$ cat src/rtl/sa_max_result_drain.sv
// Result drain for one column of max PEs: pulse result_load, snapshot the
// column's c_out values, then stream them out one row per valid/ready beat.
module sa_max_result_drain #(
    parameter  int unsigned OC_W  = 16,
    parameter  int unsigned ROWS  = 8,
    localparam int unsigned ROW_W = $clog2(ROWS)
) (
    input  logic                 clk,
    input  logic                 rst_n,
    input  logic                 window_done,
    input  logic [ROWS*OC_W-1:0] c_in,
    output logic                 result_load,
    output logic                 out_valid,
    input  logic                 out_ready,
    output logic [OC_W-1:0]      out_data,
    output logic [ROW_W-1:0]     out_row,
    output logic                 out_last,
    output logic                 busy,
    output logic                 overrun,
    input  logic                 overrun_clr
);

    localparam logic [ROW_W-1:0] LAST_ROW = ROW_W'(ROWS - 1);

    typedef enum logic [1:0] {
        IDLE   = 2'd0,
        LOAD   = 2'd1,
        CAPT   = 2'd2,
        STREAM = 2'd3
    } state_t;

    state_t           state;
    state_t           state_nxt;
    logic [ROW_W-1:0] row;
    logic             pending;
    logic [OC_W-1:0]  buffer [ROWS];

    logic             beat_taken;
    logic             final_beat;
    logic             ovr_event;

    // Handshake and error-event decode shared by next-state and datapath.
    always_comb begin
        beat_taken = (state == STREAM) && out_ready;
        final_beat = beat_taken && (row == LAST_ROW);
        ovr_event  = window_done &&
                     ((state == LOAD) || (state == CAPT) ||
                      ((state == STREAM) && pending));
    end

    // State register.
    always_ff @(posedge clk) begin
        if (!rst_n) begin
            state <= IDLE;
        end else begin
            state <= state_nxt;
        end
    end

    // Next-state logic; a request landing on the final beat reloads directly.
    always_comb begin
        state_nxt = state;
        case (state)
            IDLE:    if (window_done) state_nxt = LOAD;
            LOAD:    state_nxt = CAPT;
            CAPT:    state_nxt = STREAM;
            STREAM:  if (final_beat) state_nxt = (pending || window_done) ? LOAD : IDLE;
            default: state_nxt = IDLE;
        endcase
    end

    // Outputs decoded from the state register and the held snapshot.
    always_comb begin
        result_load = 1'b0;
        out_valid   = 1'b0;
        out_last    = 1'b0;
        out_row     = row;
        out_data    = buffer[row];
        busy        = (state != IDLE) || pending;
        case (state)
            LOAD:    result_load = 1'b1;
            STREAM: begin
                out_valid = 1'b1;
                out_last  = (row == LAST_ROW);
            end
            default: ;
        endcase
    end

    // Snapshot buffer, row counter, queued request and sticky overrun.
    always_ff @(posedge clk) begin
        if (!rst_n) begin
            row     <= '0;
            pending <= 1'b0;
            overrun <= 1'b0;
            for (int r = 0; r < int'(ROWS); r++) begin
                buffer[r] <= '0;
            end
        end else begin
            if (state == CAPT) begin
                for (int r = 0; r < int'(ROWS); r++) begin
                    buffer[r] <= c_in[r*OC_W +: OC_W];
                end
                row <= '0;
            end else if (beat_taken) begin
                row <= final_beat ? '0 : row + ROW_W'(1);
            end

            // Final beat consumes a queued request, or absorbs a coincident one.
            if (final_beat) begin
                pending <= 1'b0;
            end else if ((state == STREAM) && window_done) begin
                pending <= 1'b1;
            end

            if (ovr_event) begin
                overrun <= 1'b1;
            end else if (overrun_clr) begin
                overrun <= 1'b0;
            end
        end
    end

endmodule

$ cat config.mk
export PLATFORM = asap7
export DESIGN_NAME = sa_max_result_drain
export DESIGN_NICKNAME = d
export VERILOG_FILES = /design/src/rtl/sa_max_result_drain.sv
export SDC_FILE = /design/constraint.sdc
export NUM_CORES = 1
export LEC_CHECK = 0
export BUFFER_PORTS_ARGS = -buffer_cell BUFx2_ASAP7_75t_R
export CAP_MARGIN = 15
export CORE_UTILIZATION = 54
export CORNER = WC
export DETAILED_ROUTE_END_ITERATION = 12
export GPL_ROUTABILITY_DRIVEN = 0
export PLACE_DENSITY = 0.82
export SLEW_MARGIN = 40
export SYNTH_ARGS = -nofsm -noshare
export SYNTH_HDL_FRONTEND = slang
export SYNTH_SLANG_ARGS = --single-unit
$ cat constraint.sdc
# times in ps, capacitances in fF
create_clock -name clk -period 855 [get_ports clk]
set_clock_uncertainty 15 [all_clocks]
set_input_delay 128.25 -clock clk [delete_from_list [all_inputs] [get_ports clk]]
set_output_delay 128.25 -clock clk [all_outputs]
set_load 1 [all_outputs]
==> run_results.csv, run 1 <==
group,metric,value,unit
yosys,syn_area_per_cell,0.1388,um^2
status,outcome,"completed",
flow_run,maxCapViolCount,0,
pwr,switchingPower,0.00008556,W
yosys,yosys_register_bits,138,
cts,cts_buffer_depth,2,
cts,insertion_delay,123,ps
cts,cts_inserted_buffers,17,
critical_path,arrival,619,ps
detailed_routing,first_pass_iters,4,
floorplan,io_pins,157,
yosys,synth_top_area_share,45.94,%
detailed_routing,drc_errors,0,
place,dp.cells,837,
final_layout,fin_nets,897,
cts,cts_root_buffer,"BUFx4",
cts,cts_tree,"built",
critical_path,path_max_fanout,50,
detailed_routing,drtIter0Drc,181,
place,hpwl,1.560,mm
pwr,seq_power_share,43.5,%
yosys,ys_top_cells_by_area,"DFFHQNx1, AO22x2, OA211x2",
cts,numClockSinks,138,
place,portBuffers,156,
timing,finalSetupViolations,0,
timing,relSlewSlack,45.88,%
timing,worst_hold_slack,19.30,ps
pwr,clkPwrFrac,46.1,%
pwr,ir_drop,1.402,mV
floorplan,coreArea,157.6,um^2
detailed_routing,routed_wl,2.049,mm
cts,postCtsSetupBuffers,0,
cts,cts_resized,0,
timing,worst_pin_slew,173.2,ps
timing,drv_slew,0,
critical_path,cp_data_required_time,712,ps
yosys,dominantRegCellSynth,"DFFHQNx1",
pwr,p_leak,1420,nW
timing,min_period,762.0,ps
cts,clkSlewWorstSetupHoldPaths,24,ps
yosys,synth_area,87.60,um^2
yosys,yosys.area.top_type,"DFFHQNx1",
critical_path,critPathMaxStageDelay,169,ps
floorplan,die_width,14.74,um
timing,setup_slack,92.97,ps
grt,grt_usage,11.52,%
final_layout,final_cell_mix,"BUFx2, INVx1, DFFHQNx1",
yosys,yosysUniqueCellTypes,23,
final_layout,antenna-diode-count,0,
timing,final_hold_viol_count,0,
floorplan,die-area,217.2,um^2
floorplan,start_util,55.58,%
min_path,holdCritPathClass,"primary input to flop",
detailed_routing,wl_per_cell,2.358,um
pwr,comb_power_share,10.4,%
timing,fin_tns_setup,0,ps
timing,fin_crit_sh,89.13,%
critical_path,path_class,"flop to output port",
final_layout,area_delta_synth_final,19.09,%
pwr,swShare,22.00,%
pwr,internal_power,0.0003020,W
yosys,ys_warn_count,1,
grt,grt-ovfl-total,0,
yosys,seq_area_frac_synth,45.94,%
grt,grt_pass1_wl,3.050,mm
pwr,p_per_area,3728,nW/um^2
final_layout,layout_commonest_cell,"BUFx2",
grt,grt_max_degree,70,
critical_path,crit_slowest_cell,"DFFHQNx3",
critical_path,path_buf_inv,2,
cts,cts_hold_buf,0,
grt,first_global_vias,5979,
timing,rsz0062_at_grt,"false",
critical_path,critPathCaptureType,"output port",
critical_path,r2r_setup_slack,360,ps
timing,fmax,1.312,GHz
yosys,async_reset_ff_share,0,%
detailed_routing,via_per_inst,7.298,
critical_path,crit_chain,"BUFx5 -> NAND2x1 -> OA211x2 -> OR4x1 -> BUFx2",
place,pre_cts_slack,238.6,ps
critical_path,cp-start-kind,"flop",
cts,htreeDepth,4,
floorplan,rows,46,
floorplan,die_h,14.74,um
critical_path,crit_family,"flip-flops",
detailed_routing,via_count,6342,
detailed_routing,ant_nets,0,
yosys,synth_nets,764,
yosys,syn_inst,631,
final_layout,fillers,773,
final_layout,stdcell_count,869,
final_layout,drive_gt1_share,51.35,%
-- final cells by class --
type	instances	area [um^2]	share of cell area [%]
Sequential cell	138	40.27	38.60
Clock buffer	24	5.730	5.493
Timing Repair Buffer	165	12.28	11.77
Tap cell	92	2.683	2.572
Multi-Input combinational cell	302	36.51	35.00
Clock inverter	8	0.7144	0.6848
Inverter	140	6.138	5.884
-- power by group through the flow --
stage / combinational, W / sequential [W] / clock [W]
2_1_floorplan: 0.0000292 / 0.000173 / 0
3_3_place_gp: 0.0000396 / 0.000174 / 0
3_5_place_dp: 0.0000401 / 0.000174 / 0
4_1_cts: 0.0000404 / 0.000169 / 0.000180
5_1_grt: 0.0000426 / 0.000169 / 0.000185
6_report: 0.0000406 / 0.000169 / 0.000179
-- per-stage QoR --
| stage | power [W] | instance area (um^2) | utilization, % |
|---|---|---|---|
| 2_1_floorplan | 0.0002018 | 87.60 | - |
| 3_3_place_gp | 0.0002137 | 97.60 | 61.92 |
| 3_5_place_dp | 0.0002143 | 97.86 | 62.09 |
| 4_1_cts | 0.0003895 | 104.3 | 66.18 |
| 5_1_grt | 0.0003970 | 104.3 | 66.19 |
| 6_report | 0.0003889 | 104.3 | 66.19 |
-- logic make-up (layout without fill, tap and decap cells) --
family,after synthesis,in the layout,synth area share (%)
AO/OA/AOI/OAI,200,200,30.69
buffers and inverters,191,337,12.38
flip-flops,138,138,45.94
AND/OR/NAND/NOR,100,100,10.62
XOR/XNOR,2,2,0.3662
-- flip-flops by register name (all words and copies together), names as in the netlist, named ones only --
signal	flops
out_row	3
pending	1
buffer	128
overrun	1
state	2
-- per-layer routing --
metal  vias to the layer above  track usage, %  part of all wire [%]  wire length, um
M1                        2421               -                     -                -
M2                        3308           26.62                    36              733
M3                         509           21.25                    45              923
M4                         104           4.410                    14              287
M5                           0           4.421                   5.1              105
M6                           0               0                     0                0
M7                           -               0                     0                0
-- path summary, 6_finish.rpt --
path                              startpoint      endpoint  cells after the start
worst max-delay path                    flop   out_data[0]                      5
worst min-delay path                c_in[88]  buffer[5][8]                      2
worst max register to register      state[0]  buffer[5][9]                      4
worst min register to register  buffer[1][8]  buffer[1][8]                      2
-- cells in the mapped netlist, drive strengths merged, types with 2 or more instances --
cell type,count
AO22,128
OA211,67
AND3,3
AND2,7
XNOR2,2
OR4,18
OR5,2
DFFHQN,138
INV,140
BUF,51
NAND2,67
OA21,2
NOR2,3
-- worst register-to-register path: stages (launching register included) --
cell and delay [ps]:
DFFHQNx1 117, INVx1 34, OA21x2 97, BUFx5 120
AO22x2 89
No activity file was read; power rests on OpenSTA's default activity.
==> run 2, diff against run 1 <==
--- a/config.mk
+++ b/config.mk
@@ -7,6 +7,7 @@
 export LEC_CHECK = 0
 export BUFFER_PORTS_ARGS = -buffer_cell BUFx2_ASAP7_75t_R
 export CAP_MARGIN = 15
+export CORE_ASPECT_RATIO = 1.1
 export CORE_UTILIZATION = 54
 export CORNER = WC
 export DETAILED_ROUTE_END_ITERATION = 12
==> run 2 against run 1 <==
  * Non-clock buffer count grew 2
  * Critical path depth is the same
  * Core utilization shrank 0.47 points
  * Maximum frequency shrank 0.40%
  * Sequential cell count is the same
==> run_results.csv, run 2 (synthesis gave the netlist of run 1 again) <==
group,metric,value,unit
detailed_routing,ant_nets,0,
timing,fin_tns_setup,0,ps
min_path,hold_start,"c_in[127]",
critical_path,crit_slowest_cell,"DFFHQNx3",
grt,first_global_vias,5958,
place,hpwl,1.476,mm
timing,rsz0062_at_grt,"false",
final_layout,final_cell_area,105.2,um^2
place,post_dp_cell_area,97.74,um^2
critical_path,cp-start-kind,"flop",
cts,cts_root_buffer,"BUFx4",
timing,fmax,1.307,GHz
timing,finalSetupViolations,0,
grt,m3_usage,21.30,%
floorplan,start_util,54.74,%
pwr,p_leak,1450,nW
final_layout,antenna-diode-count,0,
final_layout,fillers,793,
grt,grt_pass1_wl,3.010,mm
detailed_routing,drc_errors,0,
flow_run,maxCapViolCount,0,
critical_path,critPathMaxStageDelay,171,ps
grt,grt-ovfl-total,0,
pwr,p_total,0.0003727,W
critical_path,timing.rr.start,"state[0]",
grt,grt_max_degree,129,
timing,relSlewSlack,44.28,%
final_layout,drive_gt1_share,51.41,%
final_layout,largest_register,"buffer",
floorplan,die-area,217.2,um^2
final_layout,final_cell_mix,"BUFx2, INVx1, DFFHQNx1",
final_layout,largest_reg_flops,128,
final_layout,area_delta_synth_final,20.06,%
grt,busiest_layer,"M2",
detailed_routing,via_per_inst,7.159,
critical_path,path_buf_inv,2,
final_layout,layout_commonest_cell,"BUFx2",
pwr,p_per_area,3544,nW/um^2
detailed_routing,wl_per_cell,2.269,um
status,outcome,"completed",
cts,cts_hold_buf,0,
timing,final_hold_viol_count,0,
final_layout,final_util,65.72,%
cts,cts_inserted_buffers,17,
detailed_routing,first_pass_iters,4,
grt,grt_usage,11.33,%
cts,numClockSinks,138,
timing,worst_pin_slew,178.3,ps
floorplan,die_width,14.14,um
critical_path,crit_chain,"BUFx5 -> NAND2x1 -> OA211x2 -> OR4x1 -> BUFx2",
critical_path,arrival,622,ps
critical_path,path_max_fanout,50,
pwr,ir_drop,1.373,mV
detailed_routing,via_count,6271,
cts,htreeDepth,4,
final_layout,fin_nets,899,
detailed_routing,routed_wl,1.988,mm
floorplan,rows,49,
cts,clkSlewWorstSetupHoldPaths,22,ps
floorplan,coreArea,160.0,um^2
detailed_routing,drtIter0Drc,174,
critical_path,path_class,"flop to output port",
cts,cts_buffer_depth,2,
cts,postCtsSetupBuffers,0,
critical_path,crit_family,"flip-flops",
place,portBuffers,156,
critical_path,critPathCaptureType,"output port",
min_path,holdCritPathClass,"primary input to flop",
cts,cts_tree,"built",
grt,grt_use_m2,25.28,%
floorplan,die_h,15.36,um
timing,drv_slew,0,
timing,min_period,765.1,ps
floorplan,io_pins,157,
timing,fin_crit_sh,89.49,%
grt,use_m4,4.823,%
critical_path,cp_data_required_time,712,ps
cts,insertion_delay,123,ps
cts,cts_resized,0,
[run 2: worst paths after layout]
path                                      end  slack [ps]  cells past startpoint
worst min-delay path            buffer[7][15]          21                      2
worst min register to register   buffer[7][6]          83                      2
worst max register to register  buffer[4][14]         380                      6
worst max-delay path              out_data[7]          90                      5
[run 2: cell type report]
type | instances | area [um^2] | area share (%)
multi-input cells | 302 | 36.51 | 34.71
clock inverters | 2 | 0.1458 | 0.1386
inverters | 140 | 6.138 | 5.837
flip-flops and latches | 138 | 40.27 | 38.29
repair buffers | 167 | 13.66 | 12.99
well taps | 98 | 2.858 | 2.717
clock buffers | 29 | 5.584 | 5.310
[run 2: where the power goes]
| group | internal, W | total (W) | leakage (nW) | switching, W |
|---|---|---|---|---|
| clock | 0.000105 | 0.000161 | 116 | 0.0000557 |
| sequential | 0.000164 | 0.000169 | 360 | 0.00000479 |
| combinational | 0.0000235 | 0.0000423 | 974 | 0.0000178 |
[run 2: metal layers]
layer	routed length (um)	part of all wire [%]	vias up
M1	-	-	2424
M2	711	36	3267
M3	902	45	477
M4	272	14	103
M5	101	5.1	0
M6	0	0	0
M7	0	0	-
[run 2: stage by stage]
step                      cells  hold WS [ps]  setup slack, ps
final                       876         21.32            89.90
after global routing        876         13.05            76.37
after detailed placement    839         82.43            234.9
after floorplan             631         80.47            403.8
after global placement      839         82.61            239.5
after CTS                   870         18.77            104.4
==> run 3, diff against run 2 <==
--- a/config.mk
+++ b/config.mk
@@ -5,6 +5,7 @@
 export SDC_FILE = /design/constraint.sdc
 export NUM_CORES = 1
 export LEC_CHECK = 0
+export ABC_AREA = 1
 export BUFFER_PORTS_ARGS = -buffer_cell BUFx2_ASAP7_75t_R
 export CAP_MARGIN = 15
 export CORE_ASPECT_RATIO = 1.1
@@ -12,7 +13,7 @@
 export CORNER = WC
 export DETAILED_ROUTE_END_ITERATION = 12
 export GPL_ROUTABILITY_DRIVEN = 0
-export PLACE_DENSITY = 0.82
+export PLACE_DENSITY = 0.81
 export SLEW_MARGIN = 40
 export SYNTH_ARGS = -nofsm -noshare
 export SYNTH_HDL_FRONTEND = slang
==> run 3 against run 2 <==
  * Combinational power increased by 14%
  * Global-route usage decreased by 0.37 points
  * Count of clock-buffer cells in the layout increased by 1
  * Final area increased by 7.5%
  * Maximum frequency increased by 12%
  * Core utilization increased by 1.4 points
  * Highest routed layer unchanged
==> run_results.csv, run 3 <==
group,metric,value,unit
grt,grt_usage,10.96,%
yosys,async_reset_ff_share,0,%
timing,finalSetupViolations,0,
timing,min_period,683.6,ps
critical_path,cp_data_required_time,712,ps
yosys,synth_area,93.18,um^2
detailed_routing,first_pass_iters,4,
timing,final_hold_viol_count,0,
yosys,yosys.area.top_type,"DFFHQNx1",
critical_path,arrival,540,ps
timing,worst_pin_slew,181.6,ps
critical_path,timing.rr.start,"state[0]",
pwr,ir_drop,1.685,mV
yosys,synth_top_area_share,43.19,%
timing,rsz0062_at_grt,"false",
pwr,swShare,20.97,%
detailed_routing,drc_errors,0,
detailed_routing,via_per_inst,6.978,
pwr,comb_power_share,11.6,%
yosys,yosys_register_bits,138,
timing,drv_slew,0,
yosys,ys_warn_count,1,
detailed_routing,via_count,6413,
cts,numClockSinks,138,
yosys,ys_top_cells_by_count,"DFFHQNx1, INVx1, AO22x2, AOI21x1, NAND2x1",
yosys,syn_inst,667,
pwr,switchingPower,0.00008782,W
yosys,ys_top_cells_by_area,"DFFHQNx1, AO22x2, AOI21x1",
critical_path,r2r.worst_path.cells,5,
place,dp.cells,883,
cts,clkSlewWorstSetupHoldPaths,22,ps
detailed_routing,wl_m3,982,um
pwr,seq_power_share,41.6,%
floorplan,die-area,229.1,um^2
timing,fin_crit_sh,79.95,%
critical_path,path_class,"flop to output port",
timing,fmax,1.463,GHz
floorplan,die_h,15.78,um
min_path,min_path_cells,2,
cts,cts_tree,"built",
final_layout,largest_register,"buffer",
cts,htreeDepth,4,
detailed_routing,ant_nets,0,
place,portBuffers,156,
min_path,holdCritPathClass,"primary input to flop",
yosys,dominantRegCellSynth,"DFFHQNx1",
cts,cts_inserted_buffers,17,
cts,cts_buffer_depth,2,
min_path,hold_start,"c_in[105]",
cts,cts_resized,0,
status,outcome,"completed",
timing,fin_tns_setup,0,ps
critical_path,path_max_fanout,32,
pwr,internal_power,0.0003294,W
final_layout,antenna-diode-count,0,
final_layout,stdcell_count,919,
min_path,whs_endpoint,"buffer[6][9]",
yosys,yosysUniqueCellTypes,22,
detailed_routing,routed_wl,2.021,mm
detailed_routing,drtIter0Drc,145,
flow_run,maxCapViolCount,0,
yosys,synth_nets,800,
floorplan,rows,50,
detailed_routing,wl_per_cell,2.199,um
detailed_routing,wl_m4,196,um
critical_path,r2r_setup_slack,409,ps
cts,cts_root_buffer,"BUFx4",
critical_path,critPathCaptureType,"output port",
floorplan,start_util,55.33,%
cts,insertion_delay,122,ps
critical_path,cp-start-kind,"flop",
timing,relSlewSlack,43.26,%
detailed_routing,wl_m2,728,um
grt,grt_max_degree,89,
floorplan,coreArea,168.4,um^2
cts,postCtsSetupBuffers,0,
grt,grt-ovfl-total,0,
grt,first_global_vias,6261,
floorplan,io_pins,157,
final_layout,fin_nets,939,
critical_path,r2r_end,"buffer[0][2]",
yosys,seq_area_frac_synth,43.19,%
final_layout,layout_commonest_cell,"BUFx2",
cts,cts_hold_buf,0,
final_layout,drive_gt1_share,41.15,%
final_layout,largest_reg_flops,128,
final_layout,area_delta_synth_final,21.36,%
pwr,p_per_area,3703,nW/um^2
pwr,p_leak,1522,nW
final_layout,fillers,800,
yosys,syn_area_per_cell,0.1397,um^2
grt,grt_pass1_wl,3.132,mm
place,hpwl,1.565,mm
floorplan,die_width,14.52,um
pwr,clkPwrFrac,46.8,%
final_layout,final_cell_mix,"BUFx2, INVx1, DFFHQNx1",
[run 3: how the worst max path moves through the flow]
stage                         to  slack [ps]  depth (start not counted)
floorplan           out_data[10]         456                          6
global placement     out_data[5]         286                          5
detailed placement   out_data[5]         305                          5
CTS                  out_data[5]         169                          5
global route         out_data[4]         150                          5
finish               out_data[5]         171                          5
[run 3: metal layers]
metal  global-route usage, %  vias to the layer above  part of all wire [%]
M5                     4.375                        0                   5.6
M1                         -                     2528                     -
M7                         0                        -                     0
M3                     21.94                      343                    49
M4                     4.054                      101                   9.7
M6                         0                        0                     0
M2                     23.30                     3441                    36
[run 3: layout make-up]
type	count	area, um^2	share of cell area (%)
multi-input cells	336	42.01	37.15
repair buffers	172	14.42	12.75
inverters	141	6.269	5.544
well taps	100	2.916	2.579
flip-flops and latches	138	40.30	35.64
clock buffers	30	7.028	6.215
clock inverters	2	0.1458	0.1289
[run 3: critical path, stage by stage (launching register included)]
cell and delay [ps]:
DFFHQNx3 164, INVx4 110, AOI21x1 40, AOI21x1 31, AOI22x1 27, BUFx2 36
[run 3: power by group through the flow]
stage / sequential, W / combinational (W) / clock [W]
after global placement: 0.000179 / 0.0000455 / 0
after global routing: 0.000175 / 0.0000508 / 0.000203
after floorplan: 0.000178 / 0.0000344 / 0
final: 0.000174 / 0.0000484 / 0.000196
after detailed placement: 0.000179 / 0.0000478 / 0
after CTS: 0.000174 / 0.0000480 / 0.000197
[run 3: logic make-up (layout without fill, tap and decap cells)]
logic type / Yosys count / in the layout / share of synthesized area [%]
flip-flops: 138 / 138 / 43.19
XOR/XNOR: 2 / 2 / 0.3442
buffers and inverters: 193 / 345 / 11.74
AND/OR/NAND/NOR: 50 / 50 / 4.835
AO/OA/AOI/OAI: 284 / 284 / 39.90
[run 3: per-stage QoR]
stage	instance area (um^2)	utilization [%]	setup WS [ps]	hold WS, ps	power [W]
after floorplan	93.18	-	455.5	72.38	0.0002124
after global placement	103.4	61.43	286.5	74.97	0.0002246
after detailed placement	104.9	62.29	304.8	80.52	0.0002270
after CTS	112.1	66.55	169.3	19.20	0.0004194
after global routing	113.1	67.15	150.4	13.59	0.0004281
final	113.1	67.15	171.4	22.28	0.0004187
